The PDK used here is ASAP7 with modified .lib files: the timing, capacitance and power values were changed, while the .lef, .gds and wire RC files are unchanged. All results below are for the modified .lib, and differ from what the original PDK gives.

File: src/rtl/mux_arb_pkg.sv
// Shared types and the round-robin pick function for the 4:1 mux arbiter.
// The hold-timeout feature in the arbiter is enabled with ARB_TIMEOUT_EN.
package mux_arb_pkg;

    localparam int N_REQ = 4;

    typedef enum logic {
        IDLE  = 1'b0,
        GRANT = 1'b1
    } arb_state_t;

    typedef logic [1:0] sel_t;

    // First set request scanning upward from ptr+1 with wrap; ptr itself has lowest priority.
    function automatic sel_t rr_pick(input logic [N_REQ-1:0] req, input sel_t ptr);
        sel_t idx;
        logic found;
        rr_pick = ptr;
        found   = 1'b0;
        for (int i = 1; i <= N_REQ; i++) begin
            idx = ptr + sel_t'(i);
            if (!found && req[idx]) begin
                rr_pick = idx;
                found   = 1'b1;
            end
        end
    endfunction

    function automatic logic [N_REQ-1:0] onehot(input sel_t idx);
        onehot      = '0;
        onehot[idx] = 1'b1;
    endfunction

endpackage

File: src/rtl/mux_4x1_v2.sv
// Plain case-based 4:1 bit multiplexer; select is {s0,s1} with s0 as MSB.
module mux_4x1_v2 (
    input  logic [3:0] x,
    input  logic       s0,
    input  logic       s1,
    output logic       y
);

    always_comb begin
        y = 1'b0;
        case ({s0, s1})
            2'b00: y = x[0];
            2'b01: y = x[1];
            2'b10: y = x[2];
            2'b11: y = x[3];
            default: y = 1'b0;
        endcase
    end

endmodule

File: src/rtl/mux_4x1_rr_arbiter.sv
// Round-robin arbiter sharing one 4:1 bit mux among four requesters.
// Define ARB_TIMEOUT_EN to force a handover after MAX_HOLD consecutive owned cycles.
//
// state | meaning
// IDLE  | no grant active; waiting for any request
// GRANT | one requester owns the mux; gnt/select/valid asserted
module mux_4x1_rr_arbiter
    import mux_arb_pkg::*;
#(
    parameter int MAX_HOLD = 8
) (
    input  logic             clk,
    input  logic             reset,
    input  logic [N_REQ-1:0] req,
    input  logic [N_REQ-1:0] x,
    output logic [N_REQ-1:0] gnt,
    output logic             s0,
    output logic             s1,
    output logic             valid,
    output logic             f
);

    if (MAX_HOLD < 2 || MAX_HOLD > 255) begin : g_bad_max_hold
        $error("MAX_HOLD out of range 2..255");
    end

    arb_state_t       state, nxt_state;
    sel_t             sel, nxt_sel;
    sel_t             ptr, nxt_ptr;
    logic [N_REQ-1:0] gnt_q, nxt_gnt;
    logic [N_REQ-1:0] others;
    logic             owner_req;
    logic             hold_expired;
    sel_t             pick_idle, pick_other;
    logic             mux_y;

`ifdef ARB_TIMEOUT_EN
    localparam logic [7:0] HOLD_LAST = 8'(MAX_HOLD - 1);
    logic [7:0] cnt, nxt_cnt;
    assign hold_expired = (cnt == HOLD_LAST);
`else
    assign hold_expired = 1'b0;
`endif

    // Owner is excluded from the handover pick so a timeout never re-picks itself.
    assign owner_req  = req[sel];
    assign others     = req & ~onehot(sel);
    assign pick_idle  = rr_pick(req, ptr);
    assign pick_other = rr_pick(others, sel);

    always_ff @(posedge clk or posedge reset) begin
        if (reset) begin
            state <= IDLE;
            sel   <= 2'd0;
            ptr   <= 2'd3;
            gnt_q <= '0;
`ifdef ARB_TIMEOUT_EN
            cnt   <= '0;
`endif
        end else begin
            state <= nxt_state;
            sel   <= nxt_sel;
            ptr   <= nxt_ptr;
            gnt_q <= nxt_gnt;
`ifdef ARB_TIMEOUT_EN
            cnt   <= nxt_cnt;
`endif
        end
    end

    always_comb begin
        nxt_state = state;
        nxt_sel   = sel;
        nxt_ptr   = ptr;
        nxt_gnt   = gnt_q;
`ifdef ARB_TIMEOUT_EN
        nxt_cnt   = cnt;
`endif
        case (state)
            IDLE: begin
                if (|req) begin
                    nxt_state = GRANT;
                    nxt_sel   = pick_idle;
                    nxt_ptr   = pick_idle;
                    nxt_gnt   = onehot(pick_idle);
`ifdef ARB_TIMEOUT_EN
                    nxt_cnt   = '0;
`endif
                end
            end
            GRANT: begin
                if (owner_req && !hold_expired) begin
`ifdef ARB_TIMEOUT_EN
                    if (cnt != 8'hFF) nxt_cnt = cnt + 8'd1;
`endif
                end else if (|others) begin
                    nxt_sel = pick_other;
                    nxt_ptr = pick_other;
                    nxt_gnt = onehot(pick_other);
`ifdef ARB_TIMEOUT_EN
                    nxt_cnt = '0;
`endif
                end else if (owner_req) begin
`ifdef ARB_TIMEOUT_EN
                    nxt_cnt = '0;
`endif
                end else begin
                    // Select deliberately keeps its last value when going idle.
                    nxt_state = IDLE;
                    nxt_gnt   = '0;
`ifdef ARB_TIMEOUT_EN
                    nxt_cnt   = '0;
`endif
                end
            end
            default: begin
                nxt_state = IDLE;
                nxt_gnt   = '0;
            end
        endcase
    end

    mux_4x1_v2 u_mux (
        .x  (x),
        .s0 (sel[1]),
        .s1 (sel[0]),
        .y  (mux_y)
    );

    always_comb begin
        valid = (state == GRANT);
        gnt   = gnt_q;
        s0    = sel[1];
        s1    = sel[0];
        f     = valid & mux_y;
    end

endmodule

File: config.mk
export PLATFORM = asap7
export DESIGN_NAME = mux_4x1_rr_arbiter
export DESIGN_NICKNAME = d
export VERILOG_FILES = /design/src/rtl/mux_arb_pkg.sv /design/src/rtl/mux_4x1_v2.sv /design/src/rtl/mux_4x1_rr_arbiter.sv
export SDC_FILE = /design/constraint.sdc
export NUM_CORES = 1
export LEC_CHECK = 0
export BUFFER_PORTS_ARGS = -buffer_cell BUFx2_ASAP7_75t_R
export CAP_MARGIN = 20
export CORE_MARGIN = 2
export CORE_UTILIZATION = 45
export CORNER = TC
export CTS_BUF_LIST = BUFx4_ASAP7_75t_R
export DETAILED_ROUTE_END_ITERATION = 12
export MAX_ROUTING_LAYER = M5
export PLACE_DENSITY = 0.79
export SLEW_MARGIN = 15
export SYNTH_ARGS = -nofsm -noshare
export SYNTH_HDL_FRONTEND = slang
export SYNTH_SLANG_ARGS = --single-unit
export TC_NLDM_LIB_FILES = /design/modified/asap7sc7p5t_AO_RVT_TT_nldm_211120.lib /design/modified/asap7sc7p5t_INVBUF_RVT_TT_nldm_220122.lib /design/modified/asap7sc7p5t_OA_RVT_TT_nldm_211120.lib /design/modified/asap7sc7p5t_SIMPLE_RVT_TT_nldm_211120.lib /design/modified/asap7sc7p5t_SEQ_RVT_TT_nldm_220123.lib
File: constraint.sdc
# times in ps, capacitances in fF
create_clock -name clk -period 580 [get_ports clk]
set_input_delay 29 -clock clk [delete_from_list [all_inputs] [get_ports clk]]
set_output_delay 29 -clock clk [all_outputs]
set_load 2 [all_outputs]
File: asap7_excerpts/config.mk
# From asap7/config.mk (excerpt)
# A value set with ?= is a default, which the design's own settings replace.
export DONT_USE_CELLS          = *x1p*_ASAP7* *xp*_ASAP7*
export DONT_USE_CELLS          += SDF* ICG*
export MIN_ROUTING_LAYER       ?= M2
export MIN_CLK_ROUTING_LAYER   ?= M4
export MAX_ROUTING_LAYER       ?= M7
File: asap7_excerpts/tech.lef
# From asap7/lef/asap7_tech_1x_201209.lef (excerpt)
LAYER M1
  TYPE ROUTING ;
  DIRECTION VERTICAL ;
  PITCH 0.036 ;
  WIDTH 0.018 ;
END M1
LAYER M2
  TYPE ROUTING ;
  DIRECTION HORIZONTAL ;
  WIDTH 0.018 ;
  PITCH 0.045 0.036 ;
END M2
LAYER M3
  TYPE ROUTING ;
  DIRECTION VERTICAL ;
  PITCH 0.036 ;
  WIDTH 0.018 ;
END M3
LAYER M4
  TYPE ROUTING ;
  DIRECTION HORIZONTAL ;
  PITCH 0.048 ;
  WIDTH 0.024 ;
END M4
LAYER M5
  TYPE ROUTING ;
  DIRECTION VERTICAL ;
  PITCH 0.048 ;
  WIDTH 0.024 ;
END M5
LAYER M6
  TYPE ROUTING ;
  DIRECTION HORIZONTAL ;
  PITCH 0.064 ;
  WIDTH 0.032 ;
END M6
LAYER M7
  TYPE ROUTING ;
  DIRECTION VERTICAL ;
  PITCH 0.064 ;
  WIDTH 0.032 ;
  TYPE ROUTING ;
  DIRECTION VERTICAL ;
END M7
# From asap7/lef/asap7sc7p5t_28_R_1x_220121a.lef (excerpt)
SITE asap7sc7p5t
  CLASS CORE ;
  SIZE 0.054 BY 0.270 ;
END asap7sc7p5t
File: asap7_excerpts/setRC.tcl
# From asap7/setRC.tcl (excerpt)
# kohm/um and fF/um, for estimates until the routed wires are extracted.
set_layer_rc -layer M2 -resistance 4.62311E-02 -capacitance 1.84542E-01
set_layer_rc -layer M3 -resistance 3.63251E-02 -capacitance 1.53955E-01
set_layer_rc -layer M4 -resistance 2.03083E-02 -capacitance 1.89434E-01
set_layer_rc -layer M5 -resistance 1.93005E-02 -capacitance 1.71593E-01
set_layer_rc -layer M6 -resistance 1.18619E-02 -capacitance 1.76146E-01
set_layer_rc -layer M7 -resistance 1.25311E-02 -capacitance 1.47030E-01
set_wire_rc -signal -resistance 3.23151E-02 -capacitance 1.73323E-01
set_wire_rc -clock -resistance 5.13971E-02 -capacitance 1.44549E-01
File: asap7_excerpts/modified/cells.lib
/* modified .lib (not the original values) */
/* An excerpt, not the whole library; the values are the modified ones that the flow read. It holds,
   for a selection of cell families, the type with the most instances after synthesis of the first
   run. It also covers part of the worst setup path after layout of the first run. Delay tables are
   given for some arcs of that path, cut to the rows and columns near its slews and loads. Further
   tables are examples, with their first few index points only. Units and nominal conditions, the
   same in each file, are given once. Everything else is left out. */
/* /design/modified/asap7sc7p5t_AO_RVT_TT_nldm_211120.lib (modified) */
library (asap7sc7p5t_AO_RVT_TT_nldm_211120) {
  delay_model : table_lookup;
  capacitive_load_unit (1,ff);
  leakage_power_unit : "1pW";
  time_unit : "1ps";
  voltage_unit : "1V";
  nom_voltage : 0.7;
  lu_table_template (delay_template_7x7_x1) {
    variable_1 : input_net_transition;
    variable_2 : total_output_net_capacitance;
  }
  power_lut_template (power_template_7x7_x1) {
    variable_1 : input_transition_time;
    variable_2 : total_output_net_capacitance;
  }
  cell (AO21x1_ASAP7_75t_R) {
    area : 0.08748;
    leakage_power () {
      value : 89.7864;
    }
    pin (Y) {
      direction : output;
      function : "(A1 * A2) + (B)";
      timing () {
        related_pin : "A1";
        timing_sense : positive_unate;
        timing_type : combinational;
        cell_fall (delay_template_7x7_x1) {
          index_1 ("40, 80");
          index_2 ("0.72, 1.44");
          values ( \
            "22.7389, 25.1201", \
            "28.4433, 30.9253" \
          );
        }
      }
      internal_power () {
        related_pin : "B";
        when : "(!A1 * !A2)";
        rise_power (power_template_7x7_x1) {
          index_1 ("5, 10");
          index_2 ("0.72, 1.44");
          values ( \
            "0.0849005, 0.0883058", \
            "0.0814061, 0.0846191" \
          );
        }
      }
    }
    pin (A1) {
      direction : input;
      capacitance : 0.767314;
      rise_capacitance : 0.767314;
      fall_capacitance : 0.755521;
    }
    pin (A2) {
      direction : input;
      capacitance : 0.786628;
      rise_capacitance : 0.786628;
      fall_capacitance : 0.786062;
    }
    pin (B) {
      direction : input;
      capacitance : 0.787617;
      rise_capacitance : 0.779024;
      fall_capacitance : 0.787617;
    }
  }
}
/* /design/modified/asap7sc7p5t_INVBUF_RVT_TT_nldm_220122.lib (modified) */
library (asap7sc7p5t_INVBUF_RVT_TT_nldm_211120) {
  lu_table_template (delay_template_7x7_x1) {
    variable_1 : input_net_transition;
    variable_2 : total_output_net_capacitance;
  }
  cell (BUFx2_ASAP7_75t_R) {
    area : 0.0729;
    pin (Y) {
      direction : output;
      function : "A";
      timing () {
        related_pin : "A";
        timing_sense : positive_unate;
        timing_type : combinational;
        cell_fall (delay_template_7x7_x1) {
          index_1 ("5, 10, 20");
          index_2 ("1.44, 2.88");
          values ( \
            "21.2393, 24.7454", \
            "23.1774, 26.7084", \
            "27.4094, 30.842" \
          );
        }
      }
    }
    pin (A) {
      direction : input;
      capacitance : 0.683877;
      rise_capacitance : 0.683877;
      fall_capacitance : 0.683814;
    }
  }
  cell (BUFx6f_ASAP7_75t_R) {
    area : 0.1458;
    leakage_power () {
      value : 417.457;
    }
    pin (Y) {
      direction : output;
      function : "A";
    }
    pin (A) {
      direction : input;
      capacitance : 1.53967;
      rise_capacitance : 1.53816;
      fall_capacitance : 1.53967;
    }
  }
  cell (INVx1_ASAP7_75t_R) {
    area : 0.04374;
    leakage_power () {
      value : 35.8112;
    }
    pin (Y) {
      direction : output;
      function : "!A";
    }
    pin (A) {
      direction : input;
      capacitance : 0.737714;
      rise_capacitance : 0.737714;
      fall_capacitance : 0.73738;
    }
  }
  cell (INVx4_ASAP7_75t_R) {
    area : 0.08748;
    pin (Y) {
      direction : output;
      function : "!A";
      timing () {
        related_pin : "A";
        timing_sense : negative_unate;
        timing_type : combinational;
        cell_fall (delay_template_7x7_x1) {
          index_1 ("160, 320");
          index_2 ("5.76, 11.52");
          values ( \
            "38.7288, 55.8161", \
            "50.1627, 73.89" \
          );
        }
      }
    }
    pin (A) {
      direction : input;
      capacitance : 2.78038;
      rise_capacitance : 2.77996;
      fall_capacitance : 2.78038;
    }
  }
}
/* /design/modified/asap7sc7p5t_OA_RVT_TT_nldm_211120.lib (modified) */
library (asap7sc7p5t_OA_RVT_TT_nldm_211120) {
  lu_table_template (delay_template_7x7_x1) {
    variable_1 : input_net_transition;
    variable_2 : total_output_net_capacitance;
  }
  power_lut_template (power_template_7x7_x1) {
    variable_1 : input_transition_time;
    variable_2 : total_output_net_capacitance;
  }
  cell (OA211x2_ASAP7_75t_R) {
    area : 0.11664;
    leakage_power () {
      value : 115.666;
    }
    pin (Y) {
      direction : output;
      function : "(A1 * B * C) + (A2 * B * C)";
      timing () {
        related_pin : "A1";
        timing_sense : positive_unate;
        timing_type : combinational;
        cell_rise (delay_template_7x7_x1) {
          index_1 ("5, 10");
          index_2 ("1.44, 2.88");
          values ( \
            "19.7974, 22.948", \
            "20.8577, 24.0124" \
          );
        }
      }
      internal_power () {
        related_pin : "C";
        when : "(!A1 * A2 * B)";
        rise_power (power_template_7x7_x1) {
          index_1 ("5, 10");
          index_2 ("1.44, 2.88");
          values ( \
            "0.14961, 0.154524", \
            "0.148043, 0.153068" \
          );
        }
      }
    }
    pin (A1) {
      direction : input;
      capacitance : 0.522258;
      rise_capacitance : 0.516942;
      fall_capacitance : 0.522258;
    }
    pin (A2) {
      direction : input;
      capacitance : 0.553092;
      rise_capacitance : 0.552817;
      fall_capacitance : 0.553092;
    }
    pin (B) {
      direction : input;
      capacitance : 0.421379;
      rise_capacitance : 0.421379;
      fall_capacitance : 0.414677;
    }
    pin (C) {
      direction : input;
      capacitance : 0.432766;
      rise_capacitance : 0.432766;
      fall_capacitance : 0.423566;
    }
  }
}
/* /design/modified/asap7sc7p5t_SIMPLE_RVT_TT_nldm_211120.lib (modified) */
library (asap7sc7p5t_SIMPLE_RVT_TT_nldm_211120) {
  lu_table_template (delay_template_7x7_x1) {
    variable_1 : input_net_transition;
    variable_2 : total_output_net_capacitance;
  }
  cell (AND2x2_ASAP7_75t_R) {
    area : 0.08748;
    leakage_power () {
      value : 164.765;
    }
    pin (Y) {
      direction : output;
      function : "(A * B)";
    }
    pin (A) {
      direction : input;
      capacitance : 0.623491;
      rise_capacitance : 0.623491;
      fall_capacitance : 0.606433;
    }
    pin (B) {
      direction : input;
      capacitance : 0.678955;
      rise_capacitance : 0.678572;
      fall_capacitance : 0.678955;
    }
  }
  cell (AND4x1_ASAP7_75t_R) {
    area : 0.10206;
    pin (Y) {
      direction : output;
      function : "(A * B * C * D)";
      timing () {
        related_pin : "B";
        timing_sense : positive_unate;
        timing_type : combinational;
        cell_fall (delay_template_7x7_x1) {
          index_1 ("5, 10, 20");
          index_2 ("0.72, 1.44");
          values ( \
            "10.6112, 12.5356", \
            "11.9589, 13.8941", \
            "14.4262, 16.3623" \
          );
        }
      }
    }
    pin (A) {
      direction : input;
      capacitance : 0.76706;
      rise_capacitance : 0.765567;
      fall_capacitance : 0.76706;
    }
    pin (B) {
      direction : input;
      capacitance : 0.712752;
      rise_capacitance : 0.712752;
      fall_capacitance : 0.698108;
    }
    pin (C) {
      direction : input;
      capacitance : 0.708602;
      rise_capacitance : 0.708602;
      fall_capacitance : 0.691556;
    }
    pin (D) {
      direction : input;
      capacitance : 0.732435;
      rise_capacitance : 0.732435;
      fall_capacitance : 0.715695;
    }
  }
  cell (NAND2x1_ASAP7_75t_R) {
    area : 0.08748;
    leakage_power () {
      value : 94.8849;
    }
    pin (Y) {
      direction : output;
      function : "(!A) + (!B)";
      timing () {
        related_pin : "A";
        timing_sense : negative_unate;
        timing_type : combinational;
        cell_rise (delay_template_7x7_x1) {
          index_1 ("5, 10");
          index_2 ("0.72, 1.44, 2.88");
          values ( \
            "7.26397, 9.33891, 13.386", \
            "8.46475, 10.6078, 14.6413" \
          );
        }
      }
    }
    pin (A) {
      direction : input;
      capacitance : 1.00008;
      rise_capacitance : 1.00008;
      fall_capacitance : 0.963511;
    }
    pin (B) {
      direction : input;
      capacitance : 1.00023;
      rise_capacitance : 0.998731;
      fall_capacitance : 1.00023;
    }
  }
  cell (NOR2x1_ASAP7_75t_R) {
    area : 0.08748;
    leakage_power () {
      value : 55.8027;
    }
    pin (Y) {
      direction : output;
      function : "(!A * !B)";
      timing () {
        related_pin : "A";
        timing_sense : negative_unate;
        timing_type : combinational;
        cell_rise (delay_template_7x7_x1) {
          index_1 ("5, 10");
          index_2 ("0.72, 1.44, 2.88");
          values ( \
            "10.5406, 13.727, 20.0043", \
            "12.2483, 15.4599, 21.7698" \
          );
        }
      }
    }
    pin (A) {
      direction : input;
      capacitance : 1.16158;
      rise_capacitance : 1.11794;
      fall_capacitance : 1.16158;
    }
    pin (B) {
      direction : input;
      capacitance : 1.17993;
      rise_capacitance : 1.17993;
      fall_capacitance : 1.17706;
    }
  }
  cell (OR2x4_ASAP7_75t_R) {
    area : 0.11664;
    pin (Y) {
      direction : output;
      function : "(A) + (B)";
      timing () {
        related_pin : "B";
        timing_sense : positive_unate;
        timing_type : combinational;
        cell_fall (delay_template_7x7_x1) {
          index_1 ("5, 10, 20");
          index_2 ("2.88, 5.76, 11.52");
          values ( \
            "24.4571, 27.5424, 32.486", \
            "25.5096, 28.5882, 33.5345", \
            "27.8443, 30.9215, 35.8669" \
          );
        }
      }
    }
    pin (A) {
      direction : input;
      capacitance : 0.510476;
      rise_capacitance : 0.498145;
      fall_capacitance : 0.510476;
    }
    pin (B) {
      direction : input;
      capacitance : 0.525153;
      rise_capacitance : 0.525153;
      fall_capacitance : 0.524934;
    }
  }
  cell (OR3x1_ASAP7_75t_R) {
    area : 0.08748;
    leakage_power () {
      value : 115.58;
    }
    pin (Y) {
      direction : output;
      function : "(A) + (B) + (C)";
    }
    pin (A) {
      direction : input;
      capacitance : 0.597424;
      rise_capacitance : 0.597424;
      fall_capacitance : 0.595306;
    }
    pin (B) {
      direction : input;
      capacitance : 0.558593;
      rise_capacitance : 0.54716;
      fall_capacitance : 0.558593;
    }
    pin (C) {
      direction : input;
      capacitance : 0.558881;
      rise_capacitance : 0.546383;
      fall_capacitance : 0.558881;
    }
  }
  cell (TIEHIx1_ASAP7_75t_R) {
    area : 0.04374;
    leakage_power () {
      value : 1.25387;
    }
    pin (H) {
      direction : output;
      function : "1";
    }
  }
}
/* /design/modified/asap7sc7p5t_SEQ_RVT_TT_nldm_220123.lib (modified) */
library (asap7sc7p5t_SEQ_RVT_TT_nldm_220123) {
  lu_table_template (delay_template_7x7) {
    variable_1 : input_net_transition;
    variable_2 : total_output_net_capacitance;
  }
  power_lut_template (passive_power_template_7x1) {
    variable_1 : input_transition_time;
  }
  cell (DFFASRHQNx1_ASAP7_75t_R) {
    area : 0.37908;
    leakage_power () {
      value : 210.645;
    }
    pin (QN) {
      direction : output;
      function : "IQN";
      timing () {
        related_pin : "CLK";
        timing_sense : non_unate;
        timing_type : rising_edge;
        cell_rise (delay_template_7x7) {
          index_1 ("10, 20");
          index_2 ("11.52, 23.04");
          values ( \
            "126.14, 181.344", \
            "130.195, 185.212" \
          );
        }
      }
    }
    pin (CLK) {
      direction : input;
      capacitance : 0.546221;
      rise_capacitance : 0.546221;
      fall_capacitance : 0.544093;
      internal_power () {
        when : "(!D * !RESETN * !SETN * !QN)";
        rise_power (passive_power_template_7x1) {
          index_1 ("5, 10, 20");
          values ( \
            "0.250993, 0.248262, 0.243674" \
          );
        }
      }
    }
    pin (D) {
      direction : input;
      capacitance : 0.662781;
      rise_capacitance : 0.662781;
      fall_capacitance : 0.659331;
    }
    pin (RESETN) {
      direction : input;
      capacitance : 0.872952;
      rise_capacitance : 0.872952;
      fall_capacitance : 0.870042;
    }
    pin (SETN) {
      direction : input;
      capacitance : 1.27375;
      rise_capacitance : 1.27114;
      fall_capacitance : 1.27375;
    }
    ff (IQN,IQNN) {
      clear : "!SETN";
      clocked_on : "CLK";
      next_state : "!D";
      preset : "!RESETN";
    }
  }
}
(results with the modified .lib)
# The excerpt's cells in the synthesized netlist of the first run
synth_cell_usage:
  columns: ["lib_cell", "n", "total_area_um2"]
  rows:
  - ["OA211x2", 10, 1.166]
  - ["AO21x1", 10, 0.875]
  - ["INVx1", 10, 0.437]
  - ["DFFASRHQNx1", 9, 3.412]
  - ["OR3x1", 7, 0.612]
  - ["AND2x2", 4, 0.350]
  - ["NOR2x1", 4, 0.350]
  - ["BUFx6f", 3, 0.437]
  - ["NAND2x1", 3, 0.262]
  - ["OR2x4", 1, 0.117]
  - ["AND4x1", 1, 0.102]
  - ["INVx4", 1, 0.087]
  - ["TIEHIx1", 1, 0.044]
  - ["types not in the excerpt (19)", 45, 5.847]
  - ["total", 109, 14.099]

# Slew, load and delay along the final worst setup path of the first run
# Extracted parasitics: loads include the wires, and delays are computed at the effective capacitance, not at the whole load.
layout_path_start:
  path_type: "register -> output"
  launch_clock_arrival_ps: 55.8
layout_path_arcs:
  columns: ["lib_cell", "arc", "edges", "input_wire_delay_ps", "in_slew_ps", "fanout", "output_load_fF", "cell_delay_ps", "out_arrival_ps"]
  rows:
  - ["DFFASRHQNx1", "CLK -> QN", "rise -> rise", 0.0, 16.9, 15, 14.00, 139.3, 195.1]
  - ["INVx4", "A -> Y", "rise -> fall", 2.7, 165.5, 9, 8.03, 45.6, 243.4]
  - ["AO21x1", "A1 -> Y", "fall -> fall", 0.3, 59.4, 1, 0.55, 24.9, 268.7]
  - ["OR2x4", "B -> Y", "fall -> fall", 0.0, 7.5, 1, 0.79, 22.7, 291.5]
  - ["AND4x1", "B -> Y", "fall -> fall", 0.1, 10.7, 1, 0.70, 12.1, 303.6]
  - ["BUFx2", "A -> Y", "fall -> fall", 0.0, 7.1, 1, 2.26, 23.9, 327.5]
layout_path_end:
  arrival_time_ps: 327.8
  t_required_ps: 551.0
  slack_ps: 223.2

(results with the modified .lib)
==> results of run 1 <==
-- cell type report --
type	instances	area share
Clock buffer	4	0.0248
Inverter	14	0.0453
Multi-Input combinational cell	79	0.547
Sequential cell	9	0.208
Tap cell	40	0.0710
Tie cell	9	0.0240
Timing Repair Buffer	18	0.0799
-- final timing paths --
path                       cells after the start      to    from  slack (ps)
min in group asynchronous                      3  gnt[3]   reset          15
max in group asynchronous                      3  ptr[0]   reset         497
max                                            5       f  sel[0]         223
min reg2reg                                    3  gnt[2]  gnt[2]         103
min                                            2   valid  req[0]          13
max reg2reg                                    4  gnt[3]   valid         266
-- power breakdown --
group | leakage (nW) | total, W | internal (W) | switching [W]
Clock | 0.487 | 0.0000180 | 0.0000107 | 0.00000731
Sequential | 1.17 | 0.0000445 | 0.0000297 | 0.0000148
Combinational | 7.51 | 0.000124 | 0.0000558 | 0.0000684
Total | 9.17 | 0.000187 | 0.0000962 | 0.0000905
-- through the flow --
step                      area (µm²)   util  total power [W]  worst slack (ps)
final                           16.4  0.552         0.000187               223
after global routing            16.4  0.552         0.000194               215
after CTS                       16.4  0.552         0.000188               223
after detailed placement        16.0  0.536         0.000169               269
after floorplan                 14.4      -         0.000157               302
after global placement          16.0  0.536         0.000168               276
-- sequential cells by signal (all words and copies together) (netlist names) --
register and count:
valid 1, sel 2, ptr 2, gnt 4
-- Yosys cell counts --
cell / count
AND2x2: 4
AO221x2: 2
AO32x1: 1
OA31x2: 3
INVx1: 10
AO33x2: 2
NOR2x1: 4
BUFx4f: 1
OR2x2: 1
NOR3x1: 1
TIEHIx1: 1
INVx2: 2
INVx4: 1
AO21x1: 10
AOI221x1: 2
OA211x2: 10
OA21x2: 6
AOI21x1: 4
AND4x1: 1
DFFASRHQNx1: 9
OR3x1: 7
INVx5: 1
BUFx6f: 3
AOI211x1: 1
BUFx12f: 1
AND3x1: 4
BUFx3: 1
NAND2x1: 3
OAI21x1: 6
OR5x1: 5
OR2x4: 1
AO211x2: 1
-- what timing repair did --
action / CTS / global route
setup endpoints to repair: 0 / 0
endpoints found under the hold margin: 7 / 0
hold buffers: 1 / 0
-- worst reg2reg max path, stage by stage, from the launching register on --
cell and delay [ps]:
DFFASRHQNx1 143, INVx2 66, NOR3x1 40, OR5x1 39, OA31x2 20
-- cells by family after synthesis --
| family | count (synthesis) |
|---|---|
| buffers and inverters | 20 |
| and+or+nand+nor | 31 |
| DFF | 9 |
| other | 1 |
| AOI/OAI and AO/OA | 48 |
-- routing by layer --
metal  vias to the layer above  part of all wire  GRT usage
M7                           -                 0          -
M6                           0                 0          -
M5                           0             0.047     0.0105
M4                          16             0.098     0.0176
M3                          76              0.48     0.0771
M2                         635              0.36     0.0828
M1                         452                 -          -
==> key figures, run 1 <==
Run
  • Max cap viols: 0

Setup path
  • Crit Path Max Fanout: 15
  • Worst EP arrival: 328 ps
  • CP Class: reg -> out
  • Crit. End Element: primary output
  • CP max stage delay: roughly 140 ps
  • Startpoint Class: flip-flop
  • CP Data Required Time: 551 ps
  • CP Buf/Inv Count: 2
  • Critical Path Slowest Stage Cell: DFFASRHQNx1
  • Critical-path cell list: INVx4, AO21x1, OR2x4, AND4x1, BUFx2
  • CP delay by family, top: flip-flops

Detailed routing
  • Routed wl M4: 29 µm
  • M2 Wirelength: around 110 µm
  • DR vias/cell: 6.82
  • # DRC: 0
  • DR pass1 iterations: 4
  • M3 routed WL: 143 µm
  • Drt first-iter violations: 62
  • WL per Instance: around 1.7 µm
  • ANT nets after route: 0
  • Routed WL: between 200 and 300 µm
  • DR vias: 1179

Clock network
  • Number of H-tree levels: 1
  • CTS tree: done
  • Setup Buffers After CTS: 0
  • Reg clk slew, reported paths: 17 ps
  • PostCTS Resize Cnt: 0
  • Clock sink count: 9
  • Root Buffer Master: BUFx4
  • Clk buf depth: 2
  • Later-pin clock latency in the skew report: 56 ps
  • Num CTS Buffers: 3

Die
  • Io pins: 18
  • Core Region: around 30 µm²
  • Die W: 9.60 µm
  • Die footprint: 92.1 µm²
  • Die H: around 9.6 µm
  • Row Count: 20
  • Initial Util: 0.474

Placed design
  • Placed insts: 168
  • IO Port Bufs: 17
  • Post-DP HPWL: 243 µm
  • Final GP Congestion: 0.580

Cells and area
  • Fillers: 161
  • Ant diodes: 0
  • Area of the multi-input gates: between 8 and 9 µm²
  • Layout area overhead: 16.5%
  • Most common cell after layout, fill and taps aside: BUFx2
  • Nets: ~140
  • Register area: 3.41 µm²
  • Leading cell types in the layout, fill and taps excluded: BUFx2, INVx1, OA211x2, AO21x1
  • Fin cells: about 170
  • Share of cells above drive strength 1: 0.421

Timing
  • Clock Skew: between 1.5 and 2 ps
  • FMAX: 2800 MHz
  • Min Tclk post-route: 357 ps
  • Max-slew violations: 0
  • Worst hold slack: between 10 and 15 ps
  • RSZ-0062 raised after global routing: false
  • Final Cycle Share: 0.615
  • Fin. Hold Viols: 0
  • Worst rel slew slack: 0.422
  • Setup TNS: 0 ps
  • Final-report setup violation count: 0
  • Slew @ Worst Pin: 185 ps

Yosys
  • Sequential fraction of the synthesis area: 0.242
  • Yosys top cell area share: 0.242
  • Synthesis Warnings: 1
  • Synth Register Bits: 9
  • Cell variety after synth: 32
  • Simple-Gate Fraction of Synth Area: 0.211
  • Cell taking the most area after synthesis: DFFASRHQNx1
  • Synthesized area: 14.1 µm²
  • Syn Area/Cell: 0.129 µm²
  • XOR/XNOR share of the synthesized area: 0
  • Compound-Gate Fraction of Synth Area: 0.427
  • Post-Syn Instances: 109
  • Main combinational cell family by area after synthesis: compound AO/OA/AOI/OAI gates
  • Adder-cell share of the synthesized area: 0
  • Synth area leaders: DFFASRHQNx1, OA211x2, AO21x1, OAI21x1, OA31x2

GRT
  • Largest net degree at the start of global routing: 16
  • GRT Total Usage: 0.0504
  • Remaining global-route overflow: 0
  • Vias in the first global route: 1029
  • Global-route wire length before repair: ~460 µm

Power
  • Leak: 9.17 nW
  • Peak VDD IR: roughly 5500 µV
  • Cell Pwr Density: 11400 mW/mm²

Run status
  • Outcome: finished clean

Worst hold path
  • Min-delay worst type: in -> reg
Power figures use the tool's default switching activity.
==> run 2: changes to the inputs <==
Settings changed: ABC_AREA set to 1, PLACE_DENSITY 0.79 to 0.78.
Clock period 580 ps to 370 ps, I/O delays scaled along.
(results with the modified .lib)
==> key figures, run 2 <==
Run status
  • Outcome: finished clean

GRT
  • GRT Total Usage: 0.0510
  • Vias in the first global route: 1310
  • Global-route wire length before repair: just under 600 µm
  • Remaining global-route overflow: 0
  • Largest net degree at the start of global routing: 13

Yosys
  • Post-synth top cells: NAND2x1, OAI21x1, INVx1, NAND3x1, DFFASRHQNx1
  • Synthesis Warnings: 1
  • Post-Syn Instances: 160
  • Synth area leaders: NAND2x1, DFFASRHQNx1, OAI21x1, NAND3x1, NAND2x2
  • Post-synth ARST share: 1.00
  • Yosys top cell area share: 0.234
  • Cell variety after synth: 29
  • Sequential fraction of the synthesis area: 0.183
  • Synth Register Bits: 9
  • Top FF cell, synth: DFFASRHQNx1
  • Cell taking the most area after synthesis: NAND2x1
  • Synthesized area: 18.7 µm²
  • Most common cell in the netlist: NAND2x1
  • Syn Area/Cell: 0.117 µm²

Timing
  • Final-report setup violation count: 0
  • FMAX: approximately 3100 MHz
  • Final Cycle Share: 0.867
  • Slew @ Worst Pin: 126 ps
  • Clock Skew: 2.94 ps
  • Min Tclk post-route: 321 ps
  • Worst rel slew slack: 0.605
  • Setup TNS: 0 ps
  • RSZ-0062 raised after global routing: false
  • Fin. Hold Viols: 0
  • Max-slew violations: 0

Setup path
  • Startpoint Class: flip-flop
  • Crit Path Max Fanout: 7
  • CP Data Required Time: slightly above 400 ps
  • R2R Path Start: sel[1]
  • Crit. End Element: flip-flop
  • Crit Reg-Reg Endpoint: gnt[1]
  • Worst EP arrival: 358 ps
  • R2R setup slack: 49 ps
  • Worst-case reg-to-reg path depth: 10
  • CP Class: reg -> reg

Detailed routing
  • WL per Instance: ~1.4 µm
  • DR vias: ~1300
  • M2 Wirelength: about 130 µm
  • Routed wl M4: about 34 µm
  • DR pass1 iterations: 2
  • Routed WL: 327 µm
  • M3 routed WL: ~160 µm
  • ANT nets after route: 0
  • # DRC: 0
  • Drt first-iter violations: 42
  • DR vias/cell: 5.68

Cells and area
  • Most common cell after layout, fill and taps aside: NAND2x1
  • Leading cell types in the layout, fill and taps excluded: NAND2x1, OAI21x1, BUFx2, INVx1, NAND3x1
  • Final Util: 0.552
  • Fillers: 237
  • Ant diodes: 0
  • Layout area overhead: 17.1%
  • Share of cells above drive strength 1: 0.311
  • Max reg flops: 4
  • Fin cells: 236
  • Nets: 201

Clock network
  • Num CTS Buffers: 3
  • Setup Buffers After CTS: 0
  • Reg clk slew, reported paths: roughly 19 ps
  • Later-pin clock latency in the skew report: 57 ps
  • Number of H-tree levels: 1
  • Clock sink count: 9
  • CTS tree: done
  • Clk buf depth: 2
  • Root Buffer Master: BUFx4

Placed design
  • Placed insts: 231
  • IO Port Bufs: 17
  • Post-DP HPWL: 286 µm
  • Final GP Congestion: 0.579

Die
  • Die W: between 10 and 15 µm
  • Initial Util: 0.472
  • Core Region: 39.6 µm²
  • Row Count: 23
  • Die H: 10.4 µm
  • Die footprint: 109 µm²
  • Io pins: 18

Run
  • Max cap viols: 0

Worst hold path
  • Min-delay worst type: in -> async
==> run 2: cell types whose count changed after synthesis, sizes merged, moves of 4 or more <==
cell	before	now
AND2	4	8
AO21	10	4
INV	14	18
NAND2	3	55
NAND3	0	12
OA211	10	0
OAI21	6	19
OR5	5	0
==> run 2: area by class of cell <==
cell class                 instances  area (µm²)  area share
inverter                          18        1.04      0.0474
tap                               46        1.34      0.0614
timing repair buffer              22        1.66      0.0761
tie                                9       0.394      0.0180
multi-input combinational        128        13.6       0.622
sequential                         9        3.41       0.156
clock buffer                       4       0.408      0.0187
==> run 2: cells by family (layout without fill, tap and decap cells) <==
kind of cell    Yosys count  count (layout)  share of synthesized area
compound gates           37              37                      0.221
buf+inv                  22              44                     0.0859
flops                     9               9                      0.183
other cells               1               9                    0.00234
simple gates             91              91                      0.508
==> run 2: worst max-delay path, stage by stage (launching register included) <==
cell	delay [ps]
DFFASRHQNx1	111
BUFx3	50
NAND3x1	17
NAND2x2	15
AND3x2	18
NAND2x2	11
NAND2x2	11
NAND3x2	19
INVx2	18
NAND2x1	9
OA21x2	17
==> run 2: repair_timing <==
action                    in CTS  in global routing
hold buffers                   1                  0
resized for setup              0                  0
hold endpoints to repair       7                  0
==> run 2: metrics by stage <==
| stage | setup WS (ps) | cell area, µm² | hold WS [ps] |
|---|---|---|---|
| floorplan | 68.2 | 19.0 | 21.7 |
| CTS | 49.1 | 21.9 | 5.42 |
| detailed placement | 52.4 | 21.4 | 48.4 |
| finish | 49.2 | 21.9 | 5.10 |
| global route | 40.4 | 21.9 | 8.33 |
| global placement | 55.5 | 21.4 | 47.6 |
==> run 2: per-layer routing <==
layer,GRT usage,part of all wire
M2,0.0859,0.39
M4,0.0227,0.10
M7,-,0
M5,0.00377,0.0061
M3,0.0771,0.50
M6,-,0
==> run 2: worst max-delay path by stage <==
stage / from / endpoint / slack (ps) / cells after the start
floorplan: sel[0] / gnt[0] / 68 / 10
global route: sel[0] / gnt[1] / 40 / 11
global placement: sel[1] / gnt[1] / 56 / 10
finish: sel[1] / gnt[1] / 49 / 10
CTS: sel[0] / gnt[1] / 49 / 11
detailed placement: sel[0] / gnt[1] / 52 / 11
Power of run 2 is not shown: default switching activity piles up to over one toggle a cycle in this logic, so the estimate is an artifact.
==> run 3: changes to the inputs <==
Settings changed: ABC_AREA 1 to unset, ABC_CLOCK_PERIOD_IN_PS set to 370, CORE_UTILIZATION 45 to 58, PLACE_DENSITY 0.78 to 0.95.
(results with the modified .lib)
==> key figures, run 3 (synthesized netlist as in run 1, its figures left out) <==
Clock network
  • Num CTS Buffers: 3
  • Clk buf depth: 2
  • Later-pin clock latency in the skew report: roughly 56 ps
  • Reg clk slew, reported paths: 18 ps
  • CTS tree: done
  • Setup Buffers After CTS: 0
  • Root Buffer Master: BUFx4
  • Clock sink count: 9
  • Number of H-tree levels: 1

Cells and area
  • Share of cells above drive strength 1: 0.430
  • Most common cell after layout, fill and taps aside: BUFx2
  • Ant diodes: 0
  • Leading cell types in the layout, fill and taps excluded: BUFx2, INVx1, OA211x2, AO21x1
  • Layout area overhead: 16.5%
  • Nets: 146
  • Max reg flops: 4

GRT
  • Routing usage on M2: 0.0924
  • Gr busiest metal: M3
  • Remaining global-route overflow: 0
  • M4 global-route usage: 0.0114
  • M3 Use GR: 0.101
  • Largest net degree at the start of global routing: 13
  • GRT Total Usage: 0.0628
  • Global-route wire length before repair: about 500 µm
  • Vias in the first global route: 1147

Die
  • Die W: 8.93 µm
  • Core Region: 22.3 µm²
  • Die footprint: 79.7 µm²
  • Io pins: 18
  • Die H: 8.93 µm
  • Initial Util: 0.632
  • Row Count: 17

Power
  • Internal: about 0.00015 W
  • Cell Pwr Density: 18200 mW/mm²
  • Overall Power: 0.000298 W
  • Clock share of power: 0.096
  • Seq pwr share: 0.228
  • Psw: 0.000146 W
  • Comb pwr share: 0.676
  • Leak: 9.45 nW
  • Sw Share: 0.489
  • Peak VDD IR: around 6300 µV

Placed design
  • Post-DP HPWL: 256 µm
  • IO Port Bufs: 17
  • Final GP Congestion: 0.563

Setup path
  • Crit path depth: 5
  • Critical-path cell list: INVx4, AO21x1, OR2x4, AND4x1, BUFx2
  • CP Class: reg -> out
  • Crit Path Max Fanout: 11
  • Worst EP arrival: 309 ps
  • CP max stage delay: roughly 120 ps
  • Startpoint Class: flip-flop
  • Critical Path Slowest Stage Cell: DFFASRHQNx1
  • Crit. End Element: primary output
  • CP Buf/Inv Count: 2
  • CP delay by family, top: flip-flops
  • CP Data Required Time: ~350 ps
  • Worst-case reg-to-reg path depth: 6

Timing
  • RSZ-0062 raised after global routing: false
  • Worst rel slew slack: 0.586
  • Final Cycle Share: 0.885
  • Min Tclk post-route: 327 ps
  • Max-slew violations: 0
  • Clock Skew: 1.74 ps
  • Fin. Hold Viols: 0
  • Final-report setup violation count: 0
  • FMAX: 3050 MHz
  • Slew @ Worst Pin: between 100 and 150 ps
  • Setup TNS: 0 ps

Detailed routing
  • DR pass1 iterations: 4
  • Routed WL: 313 µm
  • WL per Instance: 1.85 µm
  • DR vias: around 1200
  • Drt first-iter violations: 39
  • # DRC: 0
  • DR vias/cell: ~7.2
  • ANT nets after route: 0

Worst hold path
  • Hold Crit Depth: 2
  • Min-delay worst type: in -> reg

Run
  • Max cap viols: 0

Run status
  • Outcome: finished clean
[run 3: cell count changes in the layout (fill, tap and decap cells not counted), sizes merged, moves of 5 or more]
cell | previous run | this run
OR5 | 0 | 5
NAND3 | 12 | 0
OA211 | 0 | 10
NAND2 | 55 | 3
AO21 | 4 | 10
OAI21 | 19 | 6
[run 3: what timing repair did]
item	4_1_cts	5_1_grt
resized for setup	0	0
setup endpoints to repair	0	0
hold buffers	1	0
hold endpoints to repair	7	0
[run 3: path summary, 6_finish.rpt]
path | startpoint | to | slack [ps]
worst min register to register | gnt[2] | gnt[2] | 105
worst max register to register | sel[0] | sel[0] | 63
worst max-delay path | sel[0] | f | 43
worst min-delay path | req[0] | valid | 1
max in group asynchronous | reset | ptr[0] | 297
min in group asynchronous | reset | gnt[0] | 5
[run 3: through the flow]
step | util | setup WS, ps | hold slack [ps] | std cells | area (µm²)
after floorplan | - | 92.4 | 21.7 | 117 | 14.4
after global placement | 0.715 | 74.2 | 45.2 | 164 | 16.0
after detailed placement | 0.715 | 67.9 | 46.7 | 164 | 16.0
after CTS | 0.737 | 43.0 | 1.64 | 169 | 16.4
after global routing | 0.737 | 34.8 | 0.959 | 169 | 16.4
final | 0.737 | 42.6 | 1.38 | 169 | 16.4
[run 3: cell type report]
class / instances / area, µm²
multi-input combinational: 79 / 9.00
fill: 132 / 5.88
sequential: 9 / 3.41
timing repair buffer: 20 / 1.49
tap: 34 / 0.991
inverter: 14 / 0.744
clock buffer: 4 / 0.408
tie: 9 / 0.394
[run 3: power by group through the flow]
stage	logic [W]	registers [W]	clock network [W]
2_1_floorplan	0.000182	0.0000642	0
3_3_place_gp	0.000196	0.0000676	0
3_5_place_dp	0.000200	0.0000685	0
4_1_cts	0.000201	0.0000676	0.0000284
5_1_grt	0.000210	0.0000685	0.0000297
6_report	0.000202	0.0000680	0.0000286
[run 3: layer usage]
| layer | wire length [µm] | share of wire |
|---|---|---|
| M7 | 0 | 0 |
| M5 | 25 | 0.080 |
| M3 | 156 | 0.50 |
| M4 | 28 | 0.089 |
| M6 | 0 | 0 |
| M2 | 101 | 0.32 |
